===== config.mk =====
export PLATFORM = ihp-sg13g2
export DESIGN_NAME = stage_cfg_loader_flat
export DESIGN_NICKNAME = d
export VERILOG_FILES = /design/src/rtl/stage_cfg_loader_if.sv /design/src/rtl/stage_cfg_loader.sv /design/src/flat_wrapper.sv
export SDC_FILE = /design/constraint.sdc
export NUM_CORES = 1
export LEC_CHECK = 0
export ABC_AREA = 1
export BUFFER_PORTS_ARGS = -buffer_cell sg13g2_buf_2
export CELL_PAD_IN_SITES_DETAIL_PLACEMENT = 1
export CELL_PAD_IN_SITES_GLOBAL_PLACEMENT = 1
export CORE_MARGIN = 22
export CORE_UTILIZATION = 44
export DETAILED_ROUTE_END_ITERATION = 10
export GPL_TIMING_DRIVEN = 0
export PLACE_DENSITY = 0.84
export SYNTH_ARGS = -nofsm -noshare
export SYNTH_HDL_FRONTEND = slang
export SYNTH_SLANG_ARGS = --single-unit

===== constraint.sdc =====
create_clock -name clk -period 0.98 [get_ports clk]
set_input_delay 0.147 -clock clk [delete_from_list [all_inputs] [get_ports clk]]
set_output_delay 0.147 -clock clk [all_outputs]
set_load 0.02 [all_outputs]

===== src/rtl/stage_cfg_loader_if.sv =====
// Config channel into stage_cfg_loader: valid/ready beats carrying a stage index and its switch word.
// Optional even-parity bit over {cfg_stage, cfg_data} when CFG_PARITY_EN is defined.
interface stage_cfg_loader_if #(
    parameter int STG_W        = 3,
    parameter int SW_PER_STAGE = 4
);
    logic                    cfg_valid;
    logic                    cfg_ready;
    logic [STG_W-1:0]        cfg_stage;
    logic [SW_PER_STAGE-1:0] cfg_data;
    logic                    cfg_last;
`ifdef CFG_PARITY_EN
    logic                    cfg_parity;

    modport master (output cfg_valid, cfg_stage, cfg_data, cfg_last, cfg_parity, input cfg_ready);
    modport slave  (input cfg_valid, cfg_stage, cfg_data, cfg_last, cfg_parity, output cfg_ready);
`else
    modport master (output cfg_valid, cfg_stage, cfg_data, cfg_last, input cfg_ready);
    modport slave  (input cfg_valid, cfg_stage, cfg_data, cfg_last, output cfg_ready);
`endif
endinterface


===== src/rtl/stage_cfg_loader.sv =====
// Purpose: shadow-loads per-stage Benes switch words and swaps them atomically into the active set at frame_sync.
// Latency: cfg_err, swap_pulse and the new switch_set appear one cycle after the triggering edge.
// Backpressure: cfg_ready is low while a complete config waits for frame_sync. Optional parity check: CFG_PARITY_EN.
module stage_cfg_loader #(
    parameter int NUM_STAGES   = 5,
    parameter int SW_PER_STAGE = 4,
    parameter int STG_W        = 3
) (
    input  logic                    clk,
    input  logic                    rst_n,
    stage_cfg_loader_if.slave       cfg,
    input  logic                    frame_sync,
    output logic [SW_PER_STAGE-1:0] switch_set [NUM_STAGES],
    output logic                    cfg_active,
    output logic                    swap_pulse,
    output logic                    cfg_err
);
    typedef enum logic [1:0] {
        IDLE = 2'd0,
        LOAD = 2'd1,
        PEND = 2'd2
    } state_t;

    state_t                  state_q, state_d;
    logic [SW_PER_STAGE-1:0] shadow_q [NUM_STAGES];
    logic [SW_PER_STAGE-1:0] active_q [NUM_STAGES];
    logic [NUM_STAGES-1:0]   mask_q, mask_d, mask_wr, stage_bit;
    logic                    accept, in_range, parity_ok, beat_wr;
    logic                    do_swap, err_d;

    assign cfg.cfg_ready = (state_q != PEND);
    assign accept        = cfg.cfg_valid && cfg.cfg_ready;
    assign in_range      = (int'(cfg.cfg_stage) < NUM_STAGES);
    assign stage_bit     = in_range ? (NUM_STAGES'(1) << cfg.cfg_stage) : '0;
    assign mask_wr       = mask_q | stage_bit;

`ifdef CFG_PARITY_EN
    assign parity_ok = ~^{cfg.cfg_stage, cfg.cfg_data, cfg.cfg_parity};
`else
    assign parity_ok = 1'b1;
`endif

    assign beat_wr = accept && in_range && parity_ok;

    always_comb begin
        state_d = state_q;
        mask_d  = mask_q;
        err_d   = 1'b0;
        do_swap = 1'b0;
        case (state_q)
            IDLE, LOAD: begin
                if (accept) begin
                    if (!beat_wr) begin
                        // Rejected beat: nothing written; a rejected commit abandons the load.
                        err_d = 1'b1;
                        if (cfg.cfg_last) begin
                            mask_d  = '0;
                            state_d = IDLE;
                        end
                    end else if (cfg.cfg_last) begin
                        if (&mask_wr) begin
                            mask_d  = mask_wr;
                            state_d = PEND;
                        end else begin
                            err_d   = 1'b1;
                            mask_d  = '0;
                            state_d = IDLE;
                        end
                    end else begin
                        mask_d  = mask_wr;
                        state_d = LOAD;
                    end
                end
            end
            PEND: begin
                if (frame_sync) begin
                    do_swap = 1'b1;
                    mask_d  = '0;
                    state_d = IDLE;
                end
            end
            default: begin
                mask_d  = '0;
                state_d = IDLE;
            end
        endcase
    end

    always_ff @(posedge clk) begin
        if (!rst_n) begin
            state_q    <= IDLE;
            mask_q     <= '0;
            cfg_err    <= 1'b0;
            swap_pulse <= 1'b0;
            cfg_active <= 1'b0;
            for (int i = 0; i < NUM_STAGES; i++) begin
                shadow_q[i] <= '0;
                active_q[i] <= '0;
            end
        end else begin
            state_q    <= state_d;
            mask_q     <= mask_d;
            cfg_err    <= err_d;
            swap_pulse <= do_swap;
            if (do_swap) begin
                cfg_active <= 1'b1;
            end
            if (beat_wr) begin
                shadow_q[cfg.cfg_stage] <= cfg.cfg_data;
            end
            // Whole-word swap on one edge so the stages never see a mixed permutation.
            if (do_swap) begin
                for (int i = 0; i < NUM_STAGES; i++) begin
                    active_q[i] <= shadow_q[i];
                end
            end
        end
    end

    assign switch_set = active_q;
endmodule


===== src/flat_wrapper.sv =====
// flat-port wrapper written by rule: the top's interface ports become plain ports
module stage_cfg_loader_flat 
#(
    parameter int NUM_STAGES   = 5,
    parameter int SW_PER_STAGE = 4,
    parameter int STG_W        = 3
)
  (clk, rst_n, frame_sync, switch_set, cfg_active, swap_pulse, cfg_err, cfg_cfg_valid, cfg_cfg_stage, cfg_cfg_data, cfg_cfg_last, cfg_cfg_ready);
  stage_cfg_loader_if #(.STG_W(STG_W), .SW_PER_STAGE(SW_PER_STAGE)) cfg_i ();
  input  logic clk;
  input  logic rst_n;
  input  logic frame_sync;
  output logic [SW_PER_STAGE-1:0] switch_set[NUM_STAGES];
  output logic cfg_active;
  output logic swap_pulse;
  output logic cfg_err;
  input wire logic [$bits(cfg_i.cfg_valid)-1:0] cfg_cfg_valid;
  input wire logic [$bits(cfg_i.cfg_stage)-1:0] cfg_cfg_stage;
  input wire logic [$bits(cfg_i.cfg_data)-1:0] cfg_cfg_data;
  input wire logic [$bits(cfg_i.cfg_last)-1:0] cfg_cfg_last;
  output wire logic [$bits(cfg_i.cfg_ready)-1:0] cfg_cfg_ready;
  assign cfg_i.cfg_valid = cfg_cfg_valid;
  assign cfg_i.cfg_stage = cfg_cfg_stage;
  assign cfg_i.cfg_data = cfg_cfg_data;
  assign cfg_i.cfg_last = cfg_cfg_last;
  assign cfg_cfg_ready = cfg_i.cfg_ready;
  stage_cfg_loader #(.NUM_STAGES(NUM_STAGES), .SW_PER_STAGE(SW_PER_STAGE), .STG_W(STG_W)) u_core (.clk(clk), .rst_n(rst_n), .cfg(cfg_i), .frame_sync(frame_sync), .switch_set(switch_set), .cfg_active(cfg_active), .swap_pulse(swap_pulse), .cfg_err(cfg_err));
endmodule

==> results.rst, run 1 <==
.. list-table::
   :header-rows: 1

   * - Metric
     - Value
   * - Outcome
     - finished, violations left
   * - Failing checks
     - negative setup slack
   * - GPL Wtd Cong
     - 0.508
   * - Post-route core utilization
     - 0.593
   * - Metal3 usage in global routing
     - 0.0902
   * - CORE AREA
     - 8580 sq um
   * - Total power after layout
     - 3.76 mW
   * - Crit path time final
     - 995 ps
   * - Clock tree root driver cell
     - buf_4
   * - Residual DRC
     - 0
   * - Die X
     - 139 um
   * - Initial cell density of the core
     - 0.460
   * - Number of antenna violations at the first check in global routing
     - 0
   * - Number of buffers on the longest clock path
     - 2
   * - Average wire length per cell after detail routing
     - 23.4 um
   * - Most frequent cell after synthesis
     - dfrbpq_1
   * - Synth top area share
     - 0.621
   * - Number of routed nets with antenna violations
     - 0
   * - Fin. Hold Viols
     - 0
   * - DR pass1 iterations
     - 4
   * - First-pass GRT wire length
     - 12.6 mm
   * - Gr busiest metal
     - Metal2
   * - Fin cells
     - 357
   * - Max-slew violation count
     - 0
   * - Proportion of synthesized chip area in sequential cells
     - 0.621
   * - Synth cell count leaders
     - dfrbpq_1, o21ai_1, nand2_1, a21oi_1, inv_1
   * - Final setup fails
     - 6
   * - CTS tree
     - done
   * - Count of inserted antenna diode cells
     - 0
   * - Kind of critical path
     - reg2reg
   * - Height of the die
     - 139 um
   * - Remaining global-route overflow
     - 0
   * - Metal4 capacity usage during global routing
     - 0
   * - Syn. warnings
     - 1
   * - Post-synth design cell area
     - 3940 sq um
   * - Total die area
     - 19200 sq um
   * - Arrival time of the worst setup path
     - 1120 ps
   * - Synth Area per Inst
     - 16.9 sq um
   * - I/O pin cnt
     - 36
   * - Setup slack of the critical path after layout
     - -14.9 ps
   * - Post-CTS clock slew at the launch and capture registers of the worst setup and hold paths
     - 50 ps
   * - Post-Layout Inst Area
     - 5090 sq um
   * - Number of buffers inserted during clock tree synthesis
     - 9
   * - Pins over their fanout limit
     - 0
   * - Cell type contributing the most total cell area after synthesis
     - dfrbpq_1
   * - H-tree lvl count
     - 3
   * - Total number of vias
     - 1814
   * - Maximum fanout encountered on the critical timing path
     - 7
   * - Post-synthesis sequential element count
     - 50
   * - Data required time at the worst endpoint
     - 1100 ps
   * - Final Net Count
     - 365
   * - Maximum resistive drop on vdd
     - 5340 uV
   * - Total of hold buffers inserted after clock tree synthesis
     - 0
   * - Unrepaired setup endpoints after global routing
     - yes
   * - Critical path endpoint category
     - flop
   * - Iteration-0 DRC count of the detailed router
     - 102
   * - Number of clock sinks
     - 50
   * - Startpoint type of the worst setup path
     - flop
   * - Class of the most critical hold timing path
     - in2reg
   * - Synthesis-to-layout area growth
     - 29.1%
   * - Leakage
     - 200 nW
   * - Worst slack at placement
     - -248 ps
   * - Layout Skew
     - 3.21 ps
   * - Synth unique cells
     - 19
   * - Largest net degree at the start of global routing
     - 9
   * - Global-route total usage across every layer
     - 0.0599
   * - Via count normalized by instance count
     - 5.08
   * - Fmax
     - 1.01 GHz
   * - Number of well taps
     - 0
   * - Total negative slack for setup checks
     - -62.5 ps
   * - Final Hold Slack
     - 98.5 ps
   * - Worst Tran Pin Value
     - 209 ps
   * - Power per cell area
     - 738 nW/um^2
   * - Metal2 layer usage reported by global route
     - 0.157
   * - Max-Cap Viols
     - 0
   * - # port buffers
     - 35
   * - Cells after synthesis
     - 234
   * - Layout cell share with drive strength beyond 1
     - 0.244
   * - Post-DP HPWL
     - 6.07 mm
   * - Row count
     - 24
   * - Via count of the first global-routing pass
     - 1918
   * - Headroom to the max-slew limit
     - 0.916
   * - Area after DPL
     - 4670 sq um
   * - Clock network latency to the later pin of the worst-skew pair
     - 230 ps
   * - Primary flip-flop cell chosen by synthesis mapping
     - dfrbpq_1
   * - Cell count after placement
     - 325
   * - Detailed Route WL
     - 8.35 mm
   * - Dominant cells by area after synthesis
     - dfrbpq_1, o21ai_1, a21oi_1, nand2_1, inv_1
   * - Final critical-path share of the clock period
     - 1.02
==> area by class of cell <==
class | instances | area, sq um
Multi-Input combinational cell | 144 | 1290
Buffer | 7 | 56.2
Fill cell | 599 | 3490
Tie cell | 50 | 363
Clock inverter | 6 | 32.7
Timing Repair Buffer | 59 | 566
Clock buffer | 9 | 131
Sequential cell | 50 | 2450
Inverter | 32 | 201
==> worst max-delay path, cell delays in order, from the launching register on <==
cell and delay (ps):
dfrbpq_2 200, inv_4 30, nor2_2 40, nor2_2 90
nand2_2 140, buf_1 110, o21ai_1 90, buf_2 120
o21ai_1 60
==> layout by cell type (no fill, tap or decap), drive strengths merged <==
master / instances
nand2b: 3
nor2b: 3
nand4: 2
o21ai: 43
nand2: 40
buf: 75
nor3: 3
nand3: 5
a21oi: 32
dfrbpq: 50
tiehi: 50
a21o: 1
inv: 38
nor2: 12
==> timing repair <==
action	in CTS	in global routing
pin swaps	7	9
endpoints found under the setup margin	44	44
resized for setup	18	14
setup buffers	10	7
==> registers in the layout (all words and copies together) (netlist names) <==
signal / flops
u_core.cfg_err: 1
u_core.swap_pulse: 1
u_core.shadow_q: 20
u_core.switch_set: 20
u_core.cfg_active: 1
u_core.mask_q: 5
u_core.state_q: 2
==> cell families after synthesis <==
group,Yosys count,synth area share
AOI/OAI and AO/OA,76,0.176
and+or+nand+nor,68,0.139
DFF,50,0.621
buffers and inverters,39,0.0626
other,1,0.00184
==> per-layer routing <==
layer	routed length, um	vias to the layer above	share of wire
Metal2	4860	799	0.58
Metal5	0	-	0
Metal1	-	999	-
Metal4	49	0	0.0059
Metal3	3440	16	0.41
==> worst paths after layout <==
path,from,endpoint,slack (ps),depth (start not counted)
max,u_core.state_q[1],u_core.shadow_q[1][0],-10,8
min,cfg_cfg_valid,u_core.cfg_err,100,3
max reg2reg,u_core.state_q[1],u_core.shadow_q[1][0],-10,8
min reg2reg,u_core.shadow_q[4][2],u_core.switch_set[2],300,2
==> power breakdown <==
| part | switching, mW | internal, mW |
|---|---|---|
| logic | 0.120 | 0.0496 |
| clock network | 0.451 | 0.357 |
| registers | 0.00427 | 2.78 |
| total | 0.576 | 3.18 |
No activity file was read; power rests on OpenSTA's default activity.
==> run 2: changes to the inputs <==
CORE_ASPECT_RATIO = 1.1   (was unset)
==> results.rst, run 2 (synthesized netlist as in run 1, its figures left out) <==
.. list-table::
   :header-rows: 1

   * - Metric
     - Value
   * - Outcome
     - finished, violations left
   * - Failing checks
     - negative setup slack
   * - H-tree lvl count
     - 3 (unchanged)
   * - Family with the most delay on the worst path
     - simple AND/OR/NAND/NOR gates
   * - Post-route core utilization
     - 0.586 (-0.00751)
   * - Worst slack at placement
     - -243 ps (+4.09 ps)
   * - Max-slew violation count
     - 0 (unchanged)
   * - DR pass1 iterations
     - 4 (unchanged)
   * - Pins over their fanout limit
     - 0 (unchanged)
   * - Power per cell area
     - 729 nW/um^2 (-1.2%)
   * - Maximum fanout encountered on the critical timing path
     - 7 (unchanged)
   * - Synthesis-to-layout area growth
     - 31.0%
   * - Clock tree root driver cell
     - buf_4
   * - Fmax
     - 1.02 GHz (+1.2%)
   * - Series of cell instances along the critical path
     - inv_4, nor2_2, nor2_2, nand2_2, buf_1, nor2_2, nand2_1, o21ai_1
   * - Kind of critical path
     - reg2reg
   * - Number of buffers inserted during clock tree synthesis
     - 9 (unchanged)
   * - Switching power total
     - 0.584 mW (+1.4%)
   * - GPL Wtd Cong
     - 0.500 (-1.7%)
   * - Via count of the first global-routing pass
     - 1948 (+1.6%)
   * - Final Hold Slack
     - 81.0 ps (-17.5 ps)
   * - CP bufs+invs
     - 2 (-1)
   * - Height of the die
     - 143 um (+3.3%)
   * - Number of antenna violations at the first check in global routing
     - 0 (unchanged)
   * - I/O pin cnt
     - 36 (unchanged)
   * - Layout Skew
     - 5.67 ps (+2.46 ps)
   * - Layout cell share with drive strength beyond 1
     - 0.245 (+0.00143)
   * - Startpoint type of the worst setup path
     - flop
   * - Final critical-path share of the clock period
     - 1.00 (-0.0124)
   * - Final setup fails
     - 1 (-5)
   * - Area after DPL
     - 4670 sq um (unchanged)
   * - Post-DP HPWL
     - 6.32 mm (+4.1%)
   * - Remaining global-route overflow
     - 0 (unchanged)
   * - Count of inserted antenna diode cells
     - 0 (unchanged)
   * - Global-route total usage across every layer
     - 0.0639 (+0.00404)
   * - Worst Tran Pin Value
     - 205 ps (-4.45 ps)
   * - Launch instance of the worst register-to-register path
     - u_core.state_q[1]
   * - Total power after layout
     - 3.77 mW (+0.27%)
   * - Leakage
     - 210 nW (+5.1%)
   * - Row count
     - 26 (+8.3%)
   * - Logic gate share of total power
     - 0.045 (about the same)
   * - Largest stage delay, worst path
     - 200 ps (about the same)
   * - CTS tree
     - done
   * - Class of the most critical hold timing path
     - in2reg
   * - Critical path's most frequent cell
     - nor2_2
   * - Average wire length per cell after detail routing
     - 23.2 um (-0.60%)
   * - Max-Cap Viols
     - 0 (unchanged)
   * - Crit path time final
     - 983 ps (-12.1 ps)
   * - Share of total power in the clock network
     - 0.217 (+0.002)
   * - Flop pwr share
     - 0.738 (-0.002)
   * - Clock network latency to the later pin of the worst-skew pair
     - 240 ps (about the same)
   * - Data required time at the worst endpoint
     - 1090 ps (about the same)
   * - Start point of the worst hold path
     - cfg_cfg_valid
   * - Headroom to the max-slew limit
     - 0.918 (+0.00177)
   * - Total number of vias
     - 1841 (+1.5%)
   * - Maximum resistive drop on vdd
     - 5690 uV (+6.6%)
   * - Largest net degree at the start of global routing
     - 9 (unchanged)
   * - Unrepaired setup endpoints after global routing
     - yes
   * - First-pass GRT wire length
     - 12.9 mm (+2.8%)
   * - Commonest cells after routing, fill and taps aside
     - tiehi, dfrbpq_1, o21ai_1
   * - Arrival time of the worst setup path
     - 1090 ps (-30 ps)
   * - Internal Dissipation
     - 3.18 mW (about the same)
   * - Total die area
     - 19200 sq um (about the same)
   * - Die X
     - 134 um (-3.2%)
   * - Detailed Route WL
     - 8.34 mm (about the same)
   * - CP max-delay cell
     - dfrbpq_2
   * - Number of well taps
     - 0 (unchanged)
   * - Critical path endpoint category
     - flop
   * - Fin. Hold Viols
     - 0 (unchanged)
   * - # port buffers
     - 35 (unchanged)
   * - Number of buffers on the longest clock path
     - 2 (unchanged)
   * - Initial cell density of the core
     - 0.447 (-0.0127)
   * - CORE AREA
     - 8820 sq um (+2.8%)
   * - Post-CTS clock slew at the launch and capture registers of the worst setup and hold paths
     - 50 ps (about the same)
   * - Setup slack of the critical path after layout
     - -2.76 ps (+12.1 ps)
   * - Switching share of power
     - 0.155 (+0.00178)
   * - Most common library cell in the layout ignoring fill and taps
     - tiehi
   * - Iteration-0 DRC count of the detailed router
     - 124 (+22%)
   * - Number of routed nets with antenna violations
     - 0 (unchanged)
   * - Final Net Count
     - 367 (+0.55%)
   * - Post-Layout Inst Area
     - 5170 sq um (+1.5%)
   * - Via count normalized by instance count
     - 5.13 (+0.92%)
   * - Number of clock sinks
     - 50 (unchanged)
   * - Launching instance or port of the critical path
     - u_core.state_q[1]
   * - Residual DRC
     - 0 (unchanged)
[run 2: cell types whose count changed in the layout (fill, tap and decap cells not counted), moves of 2 or more]
cell	delta
nand2_1	-2
buf_2	-5
buf_1	+6
nand2_2	+2
[run 2: cell type report]
cell class | instances | area [sq um]
fill | 633 | 3650
inverter | 32 | 205
multi-input combinational | 144 | 1310
clock inverter | 6 | 32.7
timing repair buffer | 61 | 604
clock buffer | 9 | 131
tie | 50 | 363
sequential | 50 | 2450
buffer | 7 | 70.8
[run 2: worst paths after layout]
| check | slack, ps | to | cells past startpoint |
|---|---|---|---|
| max | -3 | u_core.shadow_q[3][1] | 8 |
| min | 80 | u_core.cfg_err | 3 |
| max reg2reg | -3 | u_core.shadow_q[3][1] | 8 |
| min reg2reg | 300 | u_core.switch_set[14] | 2 |
[run 2: what timing repair did]
item | CTS | global route
endpoints found under the hold margin | 0 | 0
setup endpoints to repair | 42 | 47
hold buffers | 0 | 0
resized for setup | 21 | 18
pin swaps | 7 | 16
setup buffers | 13 | 6
[run 2: power groups by stage]
stage | Clock (mW) | Sequential (mW) | Combinational [mW]
2_1_floorplan | 0 | 2.82 | 0.0847
3_3_place_gp | 0 | 2.82 | 0.135
3_5_place_dp | 0 | 2.82 | 0.144
4_1_cts | 0.839 | 2.78 | 0.154
5_1_grt | 0.907 | 2.78 | 0.193
6_report | 0.818 | 2.78 | 0.170
[run 2: worst min-delay path, delay by kind of cell]
family	cells	cell delay (ps)
compound gates	1	30
buf+inv	1	70
simple gates	1	40
[run 2: per-layer routing]
layer   track usage  wire (um)
Metal2        0.181       4900
Metal3       0.0877       3220
Metal4            0        221
Metal5            0          0
[run 2: per-stage QoR]
step | cells | setup TNS, ps
floorplan | 283 | 0
global placement | 318 | -4220
detailed placement | 325 | -8030
CTS | 353 | -14.8
global route | 359 | -1460
finish | 359 | -2.76
==> run 3: changes to the inputs <==
GPL_TIMING_DRIVEN = unset   (was 0)
==> results.rst, run 3 (synthesized netlist as in run 1, its figures left out) <==
.. list-table::
   :header-rows: 1

   * - Metric
     - Value
   * - Final Net Count
     - 389 (+6.0%)
   * - Row count
     - 26 (unchanged)
   * - First-pass GRT wire length
     - 12.2 mm (-5.8%)
   * - Series of cell instances along the critical path
     - inv_2, nor2_2, inv_2, nor2_2, buf_8, buf_8, o21ai_1, a21oi_1
   * - Launching instance or port of the critical path
     - u_core.state_q[1]
   * - Via count of the first global-routing pass
     - 1943 (-0.26%)
   * - Total die area
     - 19200 sq um (unchanged)
   * - Clock tree root driver cell
     - buf_4
   * - Family with the most delay on the worst path
     - buffers and inverters
   * - Max-Cap Viols
     - 0 (unchanged)
   * - Number of routed nets with antenna violations
     - 0 (unchanged)
   * - Number of stages on the worst setup path
     - 8 (unchanged)
   * - R2R depth
     - 8 (unchanged)
   * - Post-CTS clock slew at the launch and capture registers of the worst setup and hold paths
     - 50 ps (about the same)
   * - Remaining global-route overflow
     - 0 (unchanged)
   * - Maximum fanout encountered on the critical timing path
     - 5 (-2)
   * - Largest stage delay, worst path
     - 200 ps (about the same)
   * - Failing checks
     - negative setup slack
   * - Final setup fails
     - 21 (+20)
   * - Via count normalized by instance count
     - 5.01 (-2.4%)
   * - # port buffers
     - 35 (unchanged)
   * - Endpoint of the lowest-slack register-to-register path
     - u_core.switch_set[19]
   * - Clock network latency to the later pin of the worst-skew pair
     - 240 ps (about the same)
   * - Count of inserted antenna diode cells
     - 0 (unchanged)
   * - Total of hold buffers inserted after clock tree synthesis
     - 0 (unchanged)
   * - Critical Path Sink
     - u_core.switch_set[19]
   * - Unrepaired setup endpoints after global routing
     - yes
   * - Arrival time of the worst setup path
     - 1150 ps (+60 ps)
   * - Post-DP HPWL
     - 6.27 mm (-0.80%)
   * - Synthesis-to-layout area growth
     - 37.5%
   * - Leakage
     - 196 nW (-6.6%)
   * - Average wire length per cell after detail routing
     - 22.2 um (-4.6%)
   * - Max-slew violation count
     - 0 (unchanged)
   * - Global-route total usage across every layer
     - 0.0595 (-0.00437)
   * - Area after DPL
     - 4920 sq um (+5.4%)
   * - Worst Tran Pin Value
     - 185 ps (-20.2 ps)
   * - Iteration-0 DRC count of the detailed router
     - 76 (-39%)
   * - Filler instances
     - 625 (-1.3%)
   * - Fin. Hold Viols
     - 0 (unchanged)
   * - Power per cell area
     - 694 nW/um^2 (-4.7%)
   * - Startpoint type of the worst setup path
     - flop
   * - Number of buffers inserted during clock tree synthesis
     - 9 (unchanged)
   * - CP max-delay cell
     - dfrbpq_1
   * - Number of well taps
     - 0 (unchanged)
   * - Critical path endpoint category
     - flop
   * - Fmax
     - 0.959 GHz (-5.7%)
   * - Residual DRC
     - 0 (unchanged)
   * - Pins over their fanout limit
     - 0 (unchanged)
   * - Commonest cells after routing, fill and taps aside
     - dfrbpq_1, tiehi, o21ai_1
   * - Largest net degree at the start of global routing
     - 9 (unchanged)
   * - Total number of vias
     - 1907 (+3.6%)
   * - Number of clock sinks
     - 50 (unchanged)
   * - Start point of the worst hold path
     - cfg_cfg_valid
   * - CP bufs+invs
     - 4 (+2)
   * - Post-route core utilization
     - 0.615 (+0.0290)
   * - Die X
     - 134 um (unchanged)
   * - H-tree lvl count
     - 3 (unchanged)
   * - Register-to-register setup slack
     - -60 ps (-60 ps)
   * - Headroom to the max-slew limit
     - 0.926 (+0.00805)
   * - CTS tree
     - done
   * - Data required time at the worst endpoint
     - 1080 ps (about the same)
   * - Detailed Route WL
     - 8.44 mm (+1.2%)
   * - Height of the die
     - 143 um (unchanged)
   * - I/O pin cnt
     - 36 (unchanged)
   * - Kind of critical path
     - reg2reg
   * - DR pass1 iterations
     - 4 (unchanged)
   * - Layout Skew
     - 6.52 ps (+0.850 ps)
   * - Number of buffers on the longest clock path
     - 2 (unchanged)
   * - Launch instance of the worst register-to-register path
     - u_core.state_q[1]
   * - GPL Wtd Cong
     - 0.493 (-1.3%)
   * - Initial cell density of the core
     - 0.447 (unchanged)
   * - Setup slack of the critical path after layout
     - -62.6 ps (-59.8 ps)
   * - Post-Layout Inst Area
     - 5430 sq um (+4.9%)
   * - Maximum resistive drop on vdd
     - 7700 uV (+35%)
   * - Layout cell share with drive strength beyond 1
     - 0.228 (-0.0168)
   * - CORE AREA
     - 8820 sq um (unchanged)
   * - Crit path time final
     - 1040 ps (+59.8 ps)
   * - Number of antenna violations at the first check in global routing
     - 0 (unchanged)
   * - Class of the most critical hold timing path
     - in2reg
   * - Outcome
     - finished, violations left
   * - Final critical-path share of the clock period
     - 1.06 (+0.0611)
-- run 3: changes by cell type in the layout (fill, tap and decap cells not counted), moves of 2 or more --
cell | before | now
inv_4 | 5 | 2
nand2_2 | 15 | 11
buf_1 | 21 | 36
inv_2 | 2 | 5
buf_8 | 3 | 10
buf_4 | 12 | 10
nand2_1 | 25 | 29
-- run 3: stage by stage --
step	power [mW]	TNS (ps)	hold slack [ps]	setup WS, ps	cells
after detailed placement	2.98	-3080	292	-122	350
after floorplan	2.90	0	236	43.1	283
after global routing	3.88	-3410	79.3	-131	381
after CTS	3.77	-260	97.8	-35.5	371
final	3.77	-415	108	-62.6	381
after global placement	2.97	-1080	280	-69.4	350
-- run 3: worst min-delay path by stage --
stage / to / cells past startpoint
2_1_floorplan: u_core.cfg_err / 2
3_3_place_gp: u_core.switch_set[14] / 2
3_5_place_dp: u_core.switch_set[9] / 2
4_1_cts: u_core.cfg_err / 3
5_1_grt: u_core.cfg_err / 3
6_report: u_core.cfg_err / 3
-- run 3: final cells by class --
class | count | area (sq um) | area share
sequential | 50 | 2450 | 0.452
multi-input combinational | 144 | 1280 | 0.236
timing repair buffer | 90 | 974 | 0.180
tie | 50 | 363 | 0.0669
inverter | 32 | 194 | 0.0358
clock buffer | 9 | 131 | 0.0241
clock inverter | 6 | 32.7 | 0.00602
-- run 3: routing by layer --
metal	GRT usage	routed length, um
Metal3	0.0795	2990
Metal2	0.171	5280
Metal5	0	0
Metal4	0	177
-- run 3: power breakdown --
group / total, mW / internal, mW / switching, mW
logic: 0.185 / 0.0633 / 0.121
clock network: 0.803 / 0.357 / 0.446
registers: 2.78 / 2.78 / 0.00447
-- run 3: worst reg2reg max path: stages, from the launching register on --
cell and delay, ps:
dfrbpq_1 200, inv_2 40, nor2_2 100, inv_2 50, nor2_2 130, buf_8 130
buf_8 70, o21ai_1 80, a21oi_1 90
-- run 3: timing repair --
item / CTS / global route
cloned: 0 / 0
resized for setup: 7 / 22
pin swaps: 6 / 12
setup endpoints to repair: 28 / 46
setup buffers: 6 / 11
